==> src/rtl/vga_pmod_out.sv <==
// vga_pmod_out: two-stage registered VGA output stage for the TinyTapeout VGA PMOD.
// Stage 1 quantises colour to 2 bits per channel (truncate, ordered dither,
// colour bars or black) and tracks pixel/line position; stage 2 registers the
// packed PMOD byte. Mode changes only take effect on a vertical sync edge.
module vga_pmod_out #(
  parameter int RG_BITS         = 3,
  parameter int B_BITS          = 2,
  parameter int H_ACTIVE        = 640,
  parameter bit SYNC_ACTIVE_LOW = 1'b1
) (
  input  logic               clk,
  input  logic               rst,
  input  logic [RG_BITS-1:0] r_in,
  input  logic [RG_BITS-1:0] g_in,
  input  logic [B_BITS-1:0]  b_in,
  input  logic               de_in,
  input  logic               hs_in,
  input  logic               vs_in,
  input  logic [1:0]         mode_req,
  output logic [7:0]         uo_out,
  output logic [1:0]         mode_cur,
  output logic [7:0]         frame_cnt
);

  localparam int BAR_W = ((H_ACTIVE / 8) > 0) ? (H_ACTIVE / 8) : 1;
  localparam int BCW   = (BAR_W > 1) ? $clog2(BAR_W) : 1;
  localparam logic [BCW-1:0] BAR_LAST = BCW'(BAR_W - 1);
  localparam logic SYNC_IDLE = SYNC_ACTIVE_LOW;
  localparam logic [7:0] UO_RESET = {SYNC_IDLE, 3'b000, SYNC_IDLE, 3'b000};

  typedef enum logic [1:0] {
    MODE_TRUNC  = 2'b00,
    MODE_DITHER = 2'b01,
    MODE_BARS   = 2'b10,
    MODE_BLACK  = 2'b11
  } mode_e;

  // 2x2 ordered-dither threshold matrix indexed by line and pixel parity
  function automatic logic [1:0] bayer_thr(input logic y, input logic x);
    case ({y, x})
      2'b00:   bayer_thr = 2'd0;
      2'b01:   bayer_thr = 2'd2;
      2'b10:   bayer_thr = 2'd3;
      2'b11:   bayer_thr = 2'd1;
      default: bayer_thr = 2'd0;
    endcase
  endfunction

  // Round the 2-bit value up by one when the fraction beats the threshold, saturating at 3
  function automatic logic [1:0] dither_2b(input logic [1:0] q, input logic [1:0] frac,
                                           input logic [1:0] thr);
    logic [2:0] sum;
    sum = {1'b0, q} + 3'd1;
    if (frac > thr) begin
      dither_2b = sum[2] ? 2'b11 : sum[1:0];
    end else begin
      dither_2b = q;
    end
  endfunction

  // Registered state
  logic               de_prev_q, de_prev_d;
  logic               s1_hs_q, s1_hs_d;
  logic               s1_vs_q, s1_vs_d;
  logic [1:0]         s1_r_q, s1_r_d;
  logic [1:0]         s1_g_q, s1_g_d;
  logic [1:0]         s1_b_q, s1_b_d;
  logic [7:0]         uo_q, uo_d;
  mode_e              mode_q, mode_d;
  logic [7:0]         frame_q, frame_d;
  logic               x_q, x_d;
  logic               y_q, y_d;
  logic [BCW-1:0]     bar_cnt_q, bar_cnt_d;
  logic [2:0]         bar_idx_q, bar_idx_d;

  // Combinational helpers
  logic               frame_edge_s;
  logic               de_fall_s;
  logic [1:0]         thr_s;
  logic [RG_BITS+1:0] r_pad_s;
  logic [RG_BITS+1:0] g_pad_s;
  logic [B_BITS+1:0]  b_pad_s;
  logic [1:0]         r_top_s, g_top_s, b_top_s;
  logic [1:0]         r_frac_s, g_frac_s, b_frac_s;

  // Zero-pad below the LSB so the two bits under the top pair always exist
  assign r_pad_s  = {r_in, 2'b00};
  assign g_pad_s  = {g_in, 2'b00};
  assign b_pad_s  = {b_in, 2'b00};
  assign r_top_s  = r_in[RG_BITS-1 -: 2];
  assign g_top_s  = g_in[RG_BITS-1 -: 2];
  assign b_top_s  = b_in[B_BITS-1 -: 2];
  assign r_frac_s = r_pad_s[RG_BITS-1 -: 2];
  assign g_frac_s = g_pad_s[RG_BITS-1 -: 2];
  assign b_frac_s = b_pad_s[B_BITS-1 -: 2];

  // Frame edge (vsync going active) and display-enable falling edge detection
  always_comb begin
    frame_edge_s = (s1_vs_q == SYNC_IDLE) && (vs_in != SYNC_IDLE);
    de_fall_s    = de_prev_q && !de_in;
  end

  // Frame counter, frame-synchronous mode latch and position tracking
  always_comb begin
    de_prev_d = de_in;
    frame_d   = frame_edge_s ? (frame_q + 8'd1) : frame_q;
    mode_d    = frame_edge_s ? mode_e'(mode_req) : mode_q;

    if (de_in) begin
      x_d = ~x_q;
    end else if (de_fall_s) begin
      x_d = 1'b0;
    end else begin
      x_d = x_q;
    end

    if (frame_edge_s) begin
      y_d       = 1'b0;
      bar_cnt_d = '0;
      bar_idx_d = 3'd0;
    end else if (de_in) begin
      y_d = y_q;
      if (bar_cnt_q == BAR_LAST) begin
        bar_cnt_d = '0;
        bar_idx_d = (bar_idx_q == 3'd7) ? 3'd7 : (bar_idx_q + 3'd1);
      end else begin
        bar_cnt_d = bar_cnt_q + BCW'(1);
        bar_idx_d = bar_idx_q;
      end
    end else if (de_fall_s) begin
      y_d       = ~y_q;
      bar_cnt_d = '0;
      bar_idx_d = 3'd0;
    end else begin
      y_d       = y_q;
      bar_cnt_d = bar_cnt_q;
      bar_idx_d = bar_idx_q;
    end
  end

  // Stage 1: colour reduction for the current pixel using the mode in effect
  always_comb begin
    thr_s   = bayer_thr(y_q, x_q ^ frame_q[0]);
    s1_hs_d = hs_in;
    s1_vs_d = vs_in;
    s1_r_d  = 2'b00;
    s1_g_d  = 2'b00;
    s1_b_d  = 2'b00;
    if (de_in) begin
      case (mode_q)
        MODE_TRUNC: begin
          s1_r_d = r_top_s;
          s1_g_d = g_top_s;
          s1_b_d = b_top_s;
        end
        MODE_DITHER: begin
          s1_r_d = dither_2b(r_top_s, r_frac_s, thr_s);
          s1_g_d = dither_2b(g_top_s, g_frac_s, thr_s);
          s1_b_d = dither_2b(b_top_s, b_frac_s, thr_s);
        end
        MODE_BARS: begin
          s1_r_d = {2{bar_idx_q[2]}};
          s1_g_d = {2{bar_idx_q[1]}};
          s1_b_d = {2{bar_idx_q[0]}};
        end
        MODE_BLACK: begin
          s1_r_d = 2'b00;
          s1_g_d = 2'b00;
          s1_b_d = 2'b00;
        end
        default: begin
          s1_r_d = 2'b00;
          s1_g_d = 2'b00;
          s1_b_d = 2'b00;
        end
      endcase
    end else begin
      s1_r_d = 2'b00;
      s1_g_d = 2'b00;
      s1_b_d = 2'b00;
    end
  end

  // Stage 2: pack stage-1 colour and syncs into the PMOD pin order
  always_comb begin
    uo_d = {s1_hs_q, s1_b_q[0], s1_g_q[0], s1_r_q[0],
            s1_vs_q, s1_b_q[1], s1_g_q[1], s1_r_q[1]};
  end

  // All state registers with synchronous reset to blank output and idle syncs
  always_ff @(posedge clk) begin
    if (rst) begin
      de_prev_q <= 1'b0;
      s1_hs_q   <= SYNC_IDLE;
      s1_vs_q   <= SYNC_IDLE;
      s1_r_q    <= 2'b00;
      s1_g_q    <= 2'b00;
      s1_b_q    <= 2'b00;
      uo_q      <= UO_RESET;
      mode_q    <= MODE_TRUNC;
      frame_q   <= 8'd0;
      x_q       <= 1'b0;
      y_q       <= 1'b0;
      bar_cnt_q <= '0;
      bar_idx_q <= 3'd0;
    end else begin
      de_prev_q <= de_prev_d;
      s1_hs_q   <= s1_hs_d;
      s1_vs_q   <= s1_vs_d;
      s1_r_q    <= s1_r_d;
      s1_g_q    <= s1_g_d;
      s1_b_q    <= s1_b_d;
      uo_q      <= uo_d;
      mode_q    <= mode_d;
      frame_q   <= frame_d;
      x_q       <= x_d;
      y_q       <= y_d;
      bar_cnt_q <= bar_cnt_d;
      bar_idx_q <= bar_idx_d;
    end
  end

  assign uo_out    = uo_q;
  assign mode_cur  = mode_q;
  assign frame_cnt = frame_q;

endmodule

==> config.mk <==
export PLATFORM = asap7
export DESIGN_NAME = vga_pmod_out
export DESIGN_NICKNAME = d
export VERILOG_FILES = /design/src/rtl/vga_pmod_out.sv
export SDC_FILE = /design/constraint.sdc
export NUM_CORES = 1
export LEC_CHECK = 0
export ABC_AREA = 1
export BUFFER_PORTS_ARGS = -buffer_cell BUFx2_ASAP7_75t_R
export CORE_UTILIZATION = 42
export CORNER = TC
export CTS_CLUSTER_SIZE = 12
export DETAILED_ROUTE_END_ITERATION = 8
export SLEW_MARGIN = 20
export SYNTH_ARGS = -nofsm -noshare
export SYNTH_HDL_FRONTEND = slang
export SYNTH_SLANG_ARGS = --single-unit
==> constraint.sdc <==
# times in ps, capacitances in fF
create_clock -name clk -period 620 [get_ports clk]
set_input_delay 31 -clock clk [delete_from_list [all_inputs] [get_ports clk]]
set_output_delay 31 -clock clk [all_outputs]
set_load 1 [all_outputs]
==> results of run 1 <==
[metrics by stage]
stage / hold WS [ps] / util, % / std cells
floorplan: 32.6 / - / 204
global placement: 46.0 / 48.5 / 290
detailed placement: 45.9 / 48.5 / 290
CTS: 4.51 / 50.2 / 304
global route: 3.09 / 50.2 / 304
finish: 5.54 / 50.2 / 304
[layout make-up]
cell class	instances	area, µm²	share of cell area (%)
timing repair buffer	38	2.77	8.94
multi-input combinational	118	12.6	40.6
clock buffer	6	0.437	1.41
tap	58	1.69	5.46
sequential	39	11.4	36.7
clock inverter	2	0.146	0.471
inverter	43	2.00	6.45
[power by group through the flow]
stage / Sequential, W / Clock (W) / Combinational (W)
finish: 0.0000786 / 0.0000355 / 0.0000168
global route: 0.0000787 / 0.0000387 / 0.0000179
CTS: 0.0000786 / 0.0000367 / 0.0000171
detailed placement: 0.0000819 / 0 / 0.0000164
global placement: 0.0000819 / 0 / 0.0000164
floorplan: 0.0000815 / 0 / 0.0000130
[sequential cells by signal, indices dropped and copies added (netlist names)]
name / cells
bar_cnt_q: 7
bar_idx_q: 3
de_prev_q: 1
frame_cnt: 8
mode_cur: 2
s1_b_q: 2
s1_g_q: 2
s1_hs_q: 1
s1_r_q: 2
s1_vs_q: 1
uo_out: 8
x_q: 1
y_q: 1
[cell families after synthesis]
| logic type | after synthesis | synth area share, % |
|---|---|---|
| XOR/XNOR | 3 | 1.88 |
| AND/OR/NAND/NOR | 73 | 28.6 |
| flip-flops | 39 | 43.2 |
| buffers and inverters | 47 | 9.03 |
| AO/OA/AOI/OAI | 42 | 17.2 |
[critical path: cells and delay by family (launching register included)]
family | cells | cell delay, ps
simple gates | 3 | 76
flops | 1 | 75
compound gates | 2 | 43
buf+inv | 1 | 15
[repair_timing]
| action | 4_1_cts | 5_1_grt |
|---|---|---|
| setup buffers | 0 | 0 |
| hold buffers | 6 | 0 |
| endpoints found under the hold margin | 6 | 0 |
[synthesized netlist by cell type]
cell and count:
OAI21x1_ASAP7_75t_R 4, INVx2_ASAP7_75t_R 8, AOI221x1_ASAP7_75t_R 1, OA21x2_ASAP7_75t_R 11, OR4x1_ASAP7_75t_R 2, OR2x2_ASAP7_75t_R 3
BUFx3_ASAP7_75t_R 1, DFFHQNx1_ASAP7_75t_R 39, AND3x1_ASAP7_75t_R 11, AO21x1_ASAP7_75t_R 10, OR3x1_ASAP7_75t_R 9, NOR2x1_ASAP7_75t_R 18
BUFx2_ASAP7_75t_R 2, AND3x2_ASAP7_75t_R 1, OA211x2_ASAP7_75t_R 3, INVx1_ASAP7_75t_R 35, NAND3x2_ASAP7_75t_R 3, XOR2x2_ASAP7_75t_R 2
BUFx6f_ASAP7_75t_R 1, AND2x2_ASAP7_75t_R 3, AND2x4_ASAP7_75t_R 1, XOR2x1_ASAP7_75t_R 1, AOI21x1_ASAP7_75t_R 12, AO32x1_ASAP7_75t_R 1
NAND2x1_ASAP7_75t_R 17, NOR2x2_ASAP7_75t_R 4, NOR3x2_ASAP7_75t_R 1
[how the worst max path moves through the flow]
stage,start,to,slack [ps],cells after the start
floorplan,frame_cnt[0],frame_cnt[6],405,5
global placement,frame_cnt[0],frame_cnt[6],399,5
detailed placement,frame_cnt[0],frame_cnt[6],398,5
CTS,bar_cnt_q[0],bar_idx_q[1],395,6
global route,bar_cnt_q[0],bar_idx_q[1],382,6
finish,bar_cnt_q[0],bar_idx_q[1],395,6
[per-layer routing]
metal | routed length [µm] | vias to the layer above | GRT usage [%] | share of wire (%)
M7 | 0 | - | 0 | 0
M5 | 17 | 0 | 2.11 | 4.4
M6 | 0 | 0 | 0 | 0
M3 | 179 | 46 | 10.4 | 46
M4 | 28 | 21 | 2.40 | 7.3
M1 | - | 718 | - | -
M2 | 160 | 872 | 10.9 | 42
==> impl_metrics.toml, run 1 <==
[status]
outcome = "complete, no violations"

[clocking]
worstSkewPairLatency_ps = 53
htree_levels = 2
clock_sinks = 39
count_of_instances_resized_after_the_clock_tree_is_built = 0
clock_tree_from_tritoncts = "built"
root_buffer = "BUFx2_ASAP7_75t_R"
cts_inserted_buffers = 5
ctsLongestPathBuffers = 2
clkSlewWorstSetupHoldPaths_ps = 36

[power]
power.clock.fraction_pct = 27.1
internal_power_w = 0.0000950
seqPwrFrac_pct = 60.0
power_w = 0.000131
power_switching_share_pct = 27.4
switchingPower_w = 0.0000359
power.combinational.fraction_pct = 12.9
vdd.ir_drop.worst_uv = 815
power.density_mw_per_mm2 = 4230
total_leakage_power_nw = 25.4

[finish]
filler_cell_count = 325
final_layout_size_suffix_gt1_share_pct = 35.0
layout.cells.most_common = "BUFx2_ASAP7_75t_R"
layout_common_cells = "44 x BUFx2_ASAP7_75t_R, 39 x DFFHQNx1_ASAP7_75t_R, 35 x INVx1_ASAP7_75t_R, 18 x NOR2x1_ASAP7_75t_R, 17 x NAND2x1_ASAP7_75t_R"
final_design_area_no_fill_um2 = 31.0
area.growth.synth_to_final_pct = 17.7
antenna-diode-count = 0
layout.nets = 260

[critical_path]
cp_slowest_cell = "DFFHQNx1_ASAP7_75t_R"
timing.rr.start = "bar_cnt_q[0]"
worst-endpoint-required_ps = 658
timing.rr.end = "bar_idx_q[1]"
arrival_time_of_the_worst_setup_path_ps = 263
crit_chain = "NOR2x2 -> NAND3x2 -> OAI21x1 -> INVx2 -> OR3x1 -> AOI21x1"
rrSetupSlack_ps = 395
rr_worst_depth = 6
cpPeakStageDelay_ps = 75
critPathKind = "flip-flop to flip-flop"
crit_fanout = 5
critical_path_endpoint_category = "flip-flop"
critPathLaunchType = "flip-flop"

[logic_synthesis]
postSynthCellCount = 204
yosysSeqAreaShare_pct = 43.2
netlist_top_cells_area = "DFFHQNx1_ASAP7_75t_R 43%, NOR2x1_ASAP7_75t_R 6.0%, INVx1_ASAP7_75t_R 5.8%"
synth_fp_nets = 219
synth.distinct_cells = 27
post_synthesis_cell_type_with_the_largest_combined_area = "DFFHQNx1_ASAP7_75t_R"
synth_top_area_share_pct = 43.2
syn-cell-area_um2 = 26.3
ys_seq_elements = 39
post_synthesis_area_per_instance_um2 = 0.129
yosys_warnings = 1

[run]
max_cap_violations = 0

[placement]
placement.cell_area_um2 = 30.0
detailed_place_hpwl_um = 309
finalWeightedCongestion = 0.513
io_buffers = 32
dp_worst_setup_slack_ps = 398

[global_route]
grt_max_degree = 14
grt_first_pass_wirelength_um = 673
globalRouteOverflowTotal = 0
first_global_vias = 1657
gr-usage-all-layers_pct = 5.26

[die]
ioPinCount = 33
core_um2 = 61.7
floorplan.die_area_um2 = 98.3
die_y_um = 9.92
std_cell_rows = 29
floorplan.die.width_um = 9.92
initial_core_util_pct = 42.6

[timing]
worst_setup_slack_after_layout_ps = 395
final-hold-violation-count = 0
timing.final.setup_violations = 0
fin_crit_ps = 225
timing.max_slew.rel_slack_pct = 71.9
finalSetupTns_ps = 0
post-route-period-util_pct = 36.2
worst_clock_skew_ps = 5.34
maxClockFrequency_ghz = 4.45
grt_setup_unrepaired = "no"
timing_worst_slew_pin_value_ps = 89.9
timing.final.max_slew_violations = 0

[routing]
avgRoutedWirePerCell_um = 1.27
drc = 0
avgViaCountPerCell = 5.45
finalWirelength_um = 385
detailroute.via_count = 1657
firstDrtPassIters = 2
count_of_nets_left_with_antenna_violations_after_detail_routing = 0
drt_iter0_drc = 40

[worst_hold_path]
hold-path-cell-count = 2
hp-start = "rst"
min_path_type = "input port to flip-flop"
hold_path_end = "uo_out[2]"
(Power assumes the default switching activity.)
==> inputs of run 2 (changes only) <==
--- a/config.mk
+++ b/config.mk
@@ -11,6 +11,7 @@
 export CORNER = TC
 export CTS_CLUSTER_SIZE = 12
 export DETAILED_ROUTE_END_ITERATION = 8
+export PLACE_DENSITY = 0.66
 export SLEW_MARGIN = 20
 export SYNTH_ARGS = -nofsm -noshare
 export SYNTH_HDL_FRONTEND = slang
==> constraint.sdc (replaced) <==
# times in ps, capacitances in fF
create_clock -name clk -period 200 [get_ports clk]
set_input_delay 10 -clock clk [delete_from_list [all_inputs] [get_ports clk]]
set_output_delay 10 -clock clk [all_outputs]
set_load 1 [all_outputs]
==> run 2 against run 1 <==
  * The run now ends with setup timing unresolved
  * Global-route usage increased by 0.61 points
  * Via count grew 12%
  * Routed wire length increased by 12%
  * Fmax increased by 7.3%
  * Sequential share of layout area decreased by 4.8 points
  * Clock power increased to 3.7 times the previous value
  * Clock-buffer cell count unchanged
  * Design area up 15%
  * Critical path type unchanged
  * Critical endpoint is now s1_g_q[1]
  * Largest cell class unchanged
==> impl_metrics.toml, run 2 (same netlist as run 1, synthesis figures left out) <==
[die]
initial_core_util_pct = 42.6
std_cell_rows = 29
core_um2 = 61.7
ioPinCount = 33
floorplan.die_area_um2 = 98.3
die_y_um = 9.92
floorplan.die.width_um = 9.92

[timing]
grt_setup_unrepaired = "yes"
worst_setup_slack_after_layout_ps = -9.40
timing.final.max_slew_violations = 0
timing.max_slew.rel_slack_pct = 70.6
timing_worst_slew_pin_value_ps = 94.1
fin_hold_ws_ps = 4.18
fin_crit_ps = 209
timing.final.setup_violations = 9
maxClockFrequency_ghz = 4.78
final-hold-violation-count = 0
worst_clock_skew_ps = 5.35
post-route-period-util_pct = 105

[power]
internal_power_w = 0.000327
seqPwrFrac_pct = 53.6
total_leakage_power_nw = 32.5
power_switching_share_pct = 27.3
power_w = 0.000450
switchingPower_w = 0.000123
vdd.ir_drop.worst_uv = 2670
power.clock.fraction_pct = 29.6
power.combinational.fraction_pct = 16.8
power.density_mw_per_mm2 = 12600

[clocking]
root_buffer = "BUFx2_ASAP7_75t_R"
worstSkewPairLatency_ps = 55
htree_levels = 2
clock_tree_from_tritoncts = "built"
clkSlewWorstSetupHoldPaths_ps = 39
cts_inserted_buffers = 5
clock_sinks = 39
ctsLongestPathBuffers = 2

[placement]
dp_worst_setup_slack_ps = -9.13
finalWeightedCongestion = 0.509
io_buffers = 32
place.detailed.instances = 313
detailed_place_hpwl_um = 329

[critical_path]
critPathLaunchType = "flip-flop"
crit_fanout = 3
worst-endpoint-required_ps = 241
cpPeakStageDelay_ps = 65
timing.rr.start = "x_q"
cp.buffers_inverters = 0
arrival_time_of_the_worst_setup_path_ps = 250
crit_chain = "XOR2x1 -> XOR2x2 -> NAND2x1 -> OR3x1 -> AOI21x1"
critical_path_endpoint_category = "flip-flop"
cp_slowest_cell = "DFFHQNx1_ASAP7_75t_R"
gate_family_responsible_for_the_most_delay_along_the_worst_path = "XOR/XNOR gates"
critPathKind = "flip-flop to flip-flop"
timing.critical_path.from = "x_q"

[global_route]
grt_max_degree = 14
grt_first_pass_wirelength_um = 760
first_global_vias = 1860
globalRouteOverflowTotal = 0
gr-usage-all-layers_pct = 5.87

[status]
violated_checks = "setup timing"
outcome = "complete, but fails checks"

[finish]
antenna-diode-count = 0
area.sequential_um2 = 11.4
instances_no_fill = 353
layout.cells.most_common = "BUFx2_ASAP7_75t_R"
final_util_pct = 57.7
layout.nets = 309
final_layout_size_suffix_gt1_share_pct = 47.5
filler_cell_count = 326
area.growth.synth_to_final_pct = 35.3
layout_common_cells = "61 x BUFx2_ASAP7_75t_R, 39 x DFFHQNx1_ASAP7_75t_R, 33 x INVx1_ASAP7_75t_R, 28 x BUFx3_ASAP7_75t_R"
multi_input_comb_area_um2 = 12.8

[routing]
m3WireLength_um = 211
finalWirelength_um = 430
drt_iter0_drc = 28
avgViaCountPerCell = 5.26
firstDrtPassIters = 2
route.layer.m2.wl_um = 170
detailroute.via_count = 1856
drc = 0
routed-wl-m4_um = 32
avgRoutedWirePerCell_um = 1.22
count_of_nets_left_with_antenna_violations_after_detail_routing = 0

[worst_hold_path]
hp-start = "b_in[0]"
min_path_type = "input port to flip-flop"

[run]
max_cap_violations = 0
run 2: cell count changes in the layout (fill, tap and decap cells not counted), sizes merged:
cell  before  now
BUF       44   93
run 2: path summary, 6_finish.rpt:
| kind | end | slack (ps) | cells past startpoint |
|---|---|---|---|
| setup / recovery | s1_g_q[1] | -9 | 5 |
| hold / removal | s1_b_q[0] | 4 | 5 |
| setup reg to reg | s1_g_q[1] | -9 | 5 |
| hold reg to reg | uo_out[7] | 44 | 1 |
run 2: layout make-up:
cell class	instances	share of cell area (%)
Multi-Input combinational cell	118	36.0
Timing Repair Buffer	87	19.6
Sequential cell	39	31.9
Tap cell	58	4.75
Clock inverter	2	0.491
Inverter	43	5.69
Clock buffer	6	1.60
run 2: what timing repair did:
action	in CTS	in global routing
resized for setup	3	3
endpoints found under the hold margin	21	0
setup endpoints to repair	15	21
pin swaps	11	13
hold buffers	24	0
setup buffers	5	3
run 2: power by group through the flow:
| stage | sequential [W] | clock [W] | combinational (W) |
|---|---|---|---|
| 6_report | 0.000241 | 0.000133 | 0.0000758 |
| 5_1_grt | 0.000242 | 0.000141 | 0.0000797 |
| 4_1_cts | 0.000241 | 0.000134 | 0.0000734 |
| 3_5_place_dp | 0.000252 | 0 | 0.0000622 |
| 3_3_place_gp | 0.000252 | 0 | 0.0000622 |
| 2_1_floorplan | 0.000252 | 0 | 0.0000412 |
run 2: metal layers:
metal,GRT usage [%],up-vias,share of wire [%]
M7,0,-,0
M4,2.32,20,7.4
M1,-,816,-
M5,1.94,0,3.5
M3,12.5,60,49
M6,0,0,0
M2,11.7,960,40
run 2: worst reg2reg max path: cells and delay by family, from the launching register on:
family / cells / stage delay, ps
xor gates and xnor gates: 2 / 72
DFF: 1 / 65
and+or+nand+nor: 2 / 45
AOI/OAI and AO/OA: 1 / 13
run 2: through the flow:
stage,cell area (µm²),setup TNS [ps]
2_1_floorplan,26.4,-67.6
6_report,35.6,-39.8
3_3_place_gp,32.1,-22.1
3_5_place_dp,32.1,-47.8
4_1_cts,35.2,-45.6
5_1_grt,35.6,-135
==> inputs of run 3 (changes only) <==
--- a/config.mk
+++ b/config.mk
@@ -11,7 +11,6 @@
 export CORNER = TC
 export CTS_CLUSTER_SIZE = 12
 export DETAILED_ROUTE_END_ITERATION = 8
-export PLACE_DENSITY = 0.66
 export SLEW_MARGIN = 20
 export SYNTH_ARGS = -nofsm -noshare
 export SYNTH_HDL_FRONTEND = slang
==> constraint.sdc (replaced) <==
# times in ps, capacitances in fF
create_clock -name clk -period 270 [get_ports clk]
set_input_delay 13.5 -clock clk [delete_from_list [all_inputs] [get_ports clk]]
set_output_delay 13.5 -clock clk [all_outputs]
set_load 1 [all_outputs]
==> run 3 against run 2 <==
  * The flow now finishes without violations
  * Die area is the same
  * Total power shrank 32%
  * Clock power shrank 39%
  * Fmax shrank 10%
  * Combinational power shrank 45%
  * Clock-buffer cell count is the same
  * Non-clock buffer count shrank 35
  * Clock skew shrank 0.24 ps
  * Global-route usage shrank 0.37 points
  * Final cell count shrank 9.9%
  * Flip-flop and latch count is the same
  * Critical path type unchanged
  * Critical endpoint is now s1_r_q[1]
  * Largest cell class unchanged
  * Largest power group unchanged
==> impl_metrics.toml, run 3 (same netlist as run 1, synthesis figures left out) <==
[clocking]
clock_tree_from_tritoncts = "built"
worstSkewPairLatency_ps = 53
cts_inserted_buffers = 5
count_of_instances_resized_after_the_clock_tree_is_built = 0
ctsLongestPathBuffers = 2
root_buffer = "BUFx2_ASAP7_75t_R"
htree_levels = 2
clock_sinks = 39
clkSlewWorstSetupHoldPaths_ps = 34

[routing]
finalWirelength_um = 396
drt_iter0_drc = 35
avgViaCountPerCell = 5.37
drc = 0
avgRoutedWirePerCell_um = 1.25
count_of_nets_left_with_antenna_violations_after_detail_routing = 0
firstDrtPassIters = 2
detailroute.via_count = 1708

[power]
power.density_mw_per_mm2 = 9500
vdd.ir_drop.worst_uv = 2120
total_leakage_power_nw = 26.5
power_w = 0.000304

[timing]
final-hold-violation-count = 0
finalSetupTns_ps = 0
grt_setup_unrepaired = "no"
timing_worst_slew_pin_value_ps = 91.2
worst_clock_skew_ps = 5.11
fin_crit_ps = 233
timing.max_slew.rel_slack_pct = 71.5
maxClockFrequency_ghz = 4.29
timing.final.setup_violations = 0
timing.final.max_slew_violations = 0
post-route-period-util_pct = 86.4

[critical_path]
critical_path_endpoint_category = "flip-flop"
crit_fanout = 3
critPathLaunchType = "flip-flop"
arrival_time_of_the_worst_setup_path_ps = 276
rrSetupSlack_ps = 37
timing.rr.end = "s1_r_q[1]"
timing.rr.start = "y_q"
critPathKind = "flip-flop to flip-flop"
worst-endpoint-required_ps = 313
rr_worst_depth = 6

[finish]
instances_no_fill = 318
layout.nets = 274
layout.cells.most_common = "BUFx2_ASAP7_75t_R"
antenna-diode-count = 0
layout_common_cells = "58 x BUFx2_ASAP7_75t_R, 39 x DFFHQNx1_ASAP7_75t_R, 35 x INVx1_ASAP7_75t_R, 18 x NOR2x1_ASAP7_75t_R, 17 x NAND2x1_ASAP7_75t_R"
area.growth.synth_to_final_pct = 21.6
final_layout_size_suffix_gt1_share_pct = 38.5

[die]
floorplan.die.width_um = 9.92
initial_core_util_pct = 42.6
ioPinCount = 33
floorplan.die_area_um2 = 98.3
die_y_um = 9.92
core_um2 = 61.7
std_cell_rows = 29

[global_route]
grt_max_degree = 14
gr-usage-all-layers_pct = 5.50
grt_first_pass_wirelength_um = 707
globalRouteOverflowTotal = 0
first_global_vias = 1718

[worst_hold_path]
hp-start = "de_in"
hold_path_end = "bar_cnt_q[6]"
hold-path-cell-count = 3
min_path_type = "input port to flip-flop"

[placement]
place.detailed.instances = 290
io_buffers = 32
finalWeightedCongestion = 0.514
detailed_place_hpwl_um = 307

[status]
outcome = "complete, no violations"

[run]
max_cap_violations = 0
[run 3: cell count changes in the layout (fill, tap and decap cells not counted), sizes merged]
cell,delta
BUF,-35
[run 3: power breakdown]
part           internal, W   total, W  switching, W
registers         0.000175   0.000180    0.00000501
logic            0.0000196  0.0000419     0.0000223
clock network    0.0000256  0.0000817     0.0000561
[run 3: how the worst max path moves through the flow]
stage,from,end,slack [ps],cells after the start
final,y_q,s1_r_q[1],37,6
after global routing,y_q,s1_r_q[1],26,6
after CTS,y_q,s1_r_q[1],36,6
after detailed placement,frame_cnt[0],frame_cnt[6],46,5
after global placement,frame_cnt[0],frame_cnt[6],49,5
after floorplan,frame_cnt[0],frame_cnt[6],55,5
[run 3: repair_timing]
action                    CTS  global route
setup buffers               0             0
hold buffers               20             0
hold endpoints to repair   17             0
[run 3: worst max-delay path: stages, from the launching register on]
cell,delay (ps)
DFFHQNx1_ASAP7_75t_R,70
XOR2x1_ASAP7_75t_R,32
XOR2x2_ASAP7_75t_R,42
NAND2x1_ASAP7_75t_R,16
OR3x1_ASAP7_75t_R,32
AOI21x1_ASAP7_75t_R,12
BUFx2_ASAP7_75t_R,20
[run 3: metal layers]
metal  vias up  wire length (µm)  track usage (%)  share of wire (%)
M1         747                 -                -                  -
M2         883               170             11.5                 43
M3          57               185             11.1                 47
M4          21                24             2.23                6.1
M5           0                15             1.94                3.8
M6           0                 0                0                  0
M7           -                 0                0                  0
[run 3: area by class of cell]
cell class              instances  area, µm²
fillers                       339       29.7
multi-input cells             118       12.6
flip-flops and latches         39       11.4
repair buffers                 52       3.79
inverters                      43       2.00
well taps                      58       1.69
clock buffers                   6      0.437
clock inverters                 2      0.146
[run 3: through the flow]
stage               setup WS [ps]  hold slack (ps)  utilization [%]  instance area (µm²)
global placement             49.4             39.9             48.5                 30.0
floorplan                    54.8             15.1                -                 26.3
CTS                          35.8             1.47             51.8                 32.0
finish                       36.7             3.09             51.8                 32.0
global route                 25.7            0.628             51.8                 32.0
detailed placement           45.9             39.8             48.5                 30.0
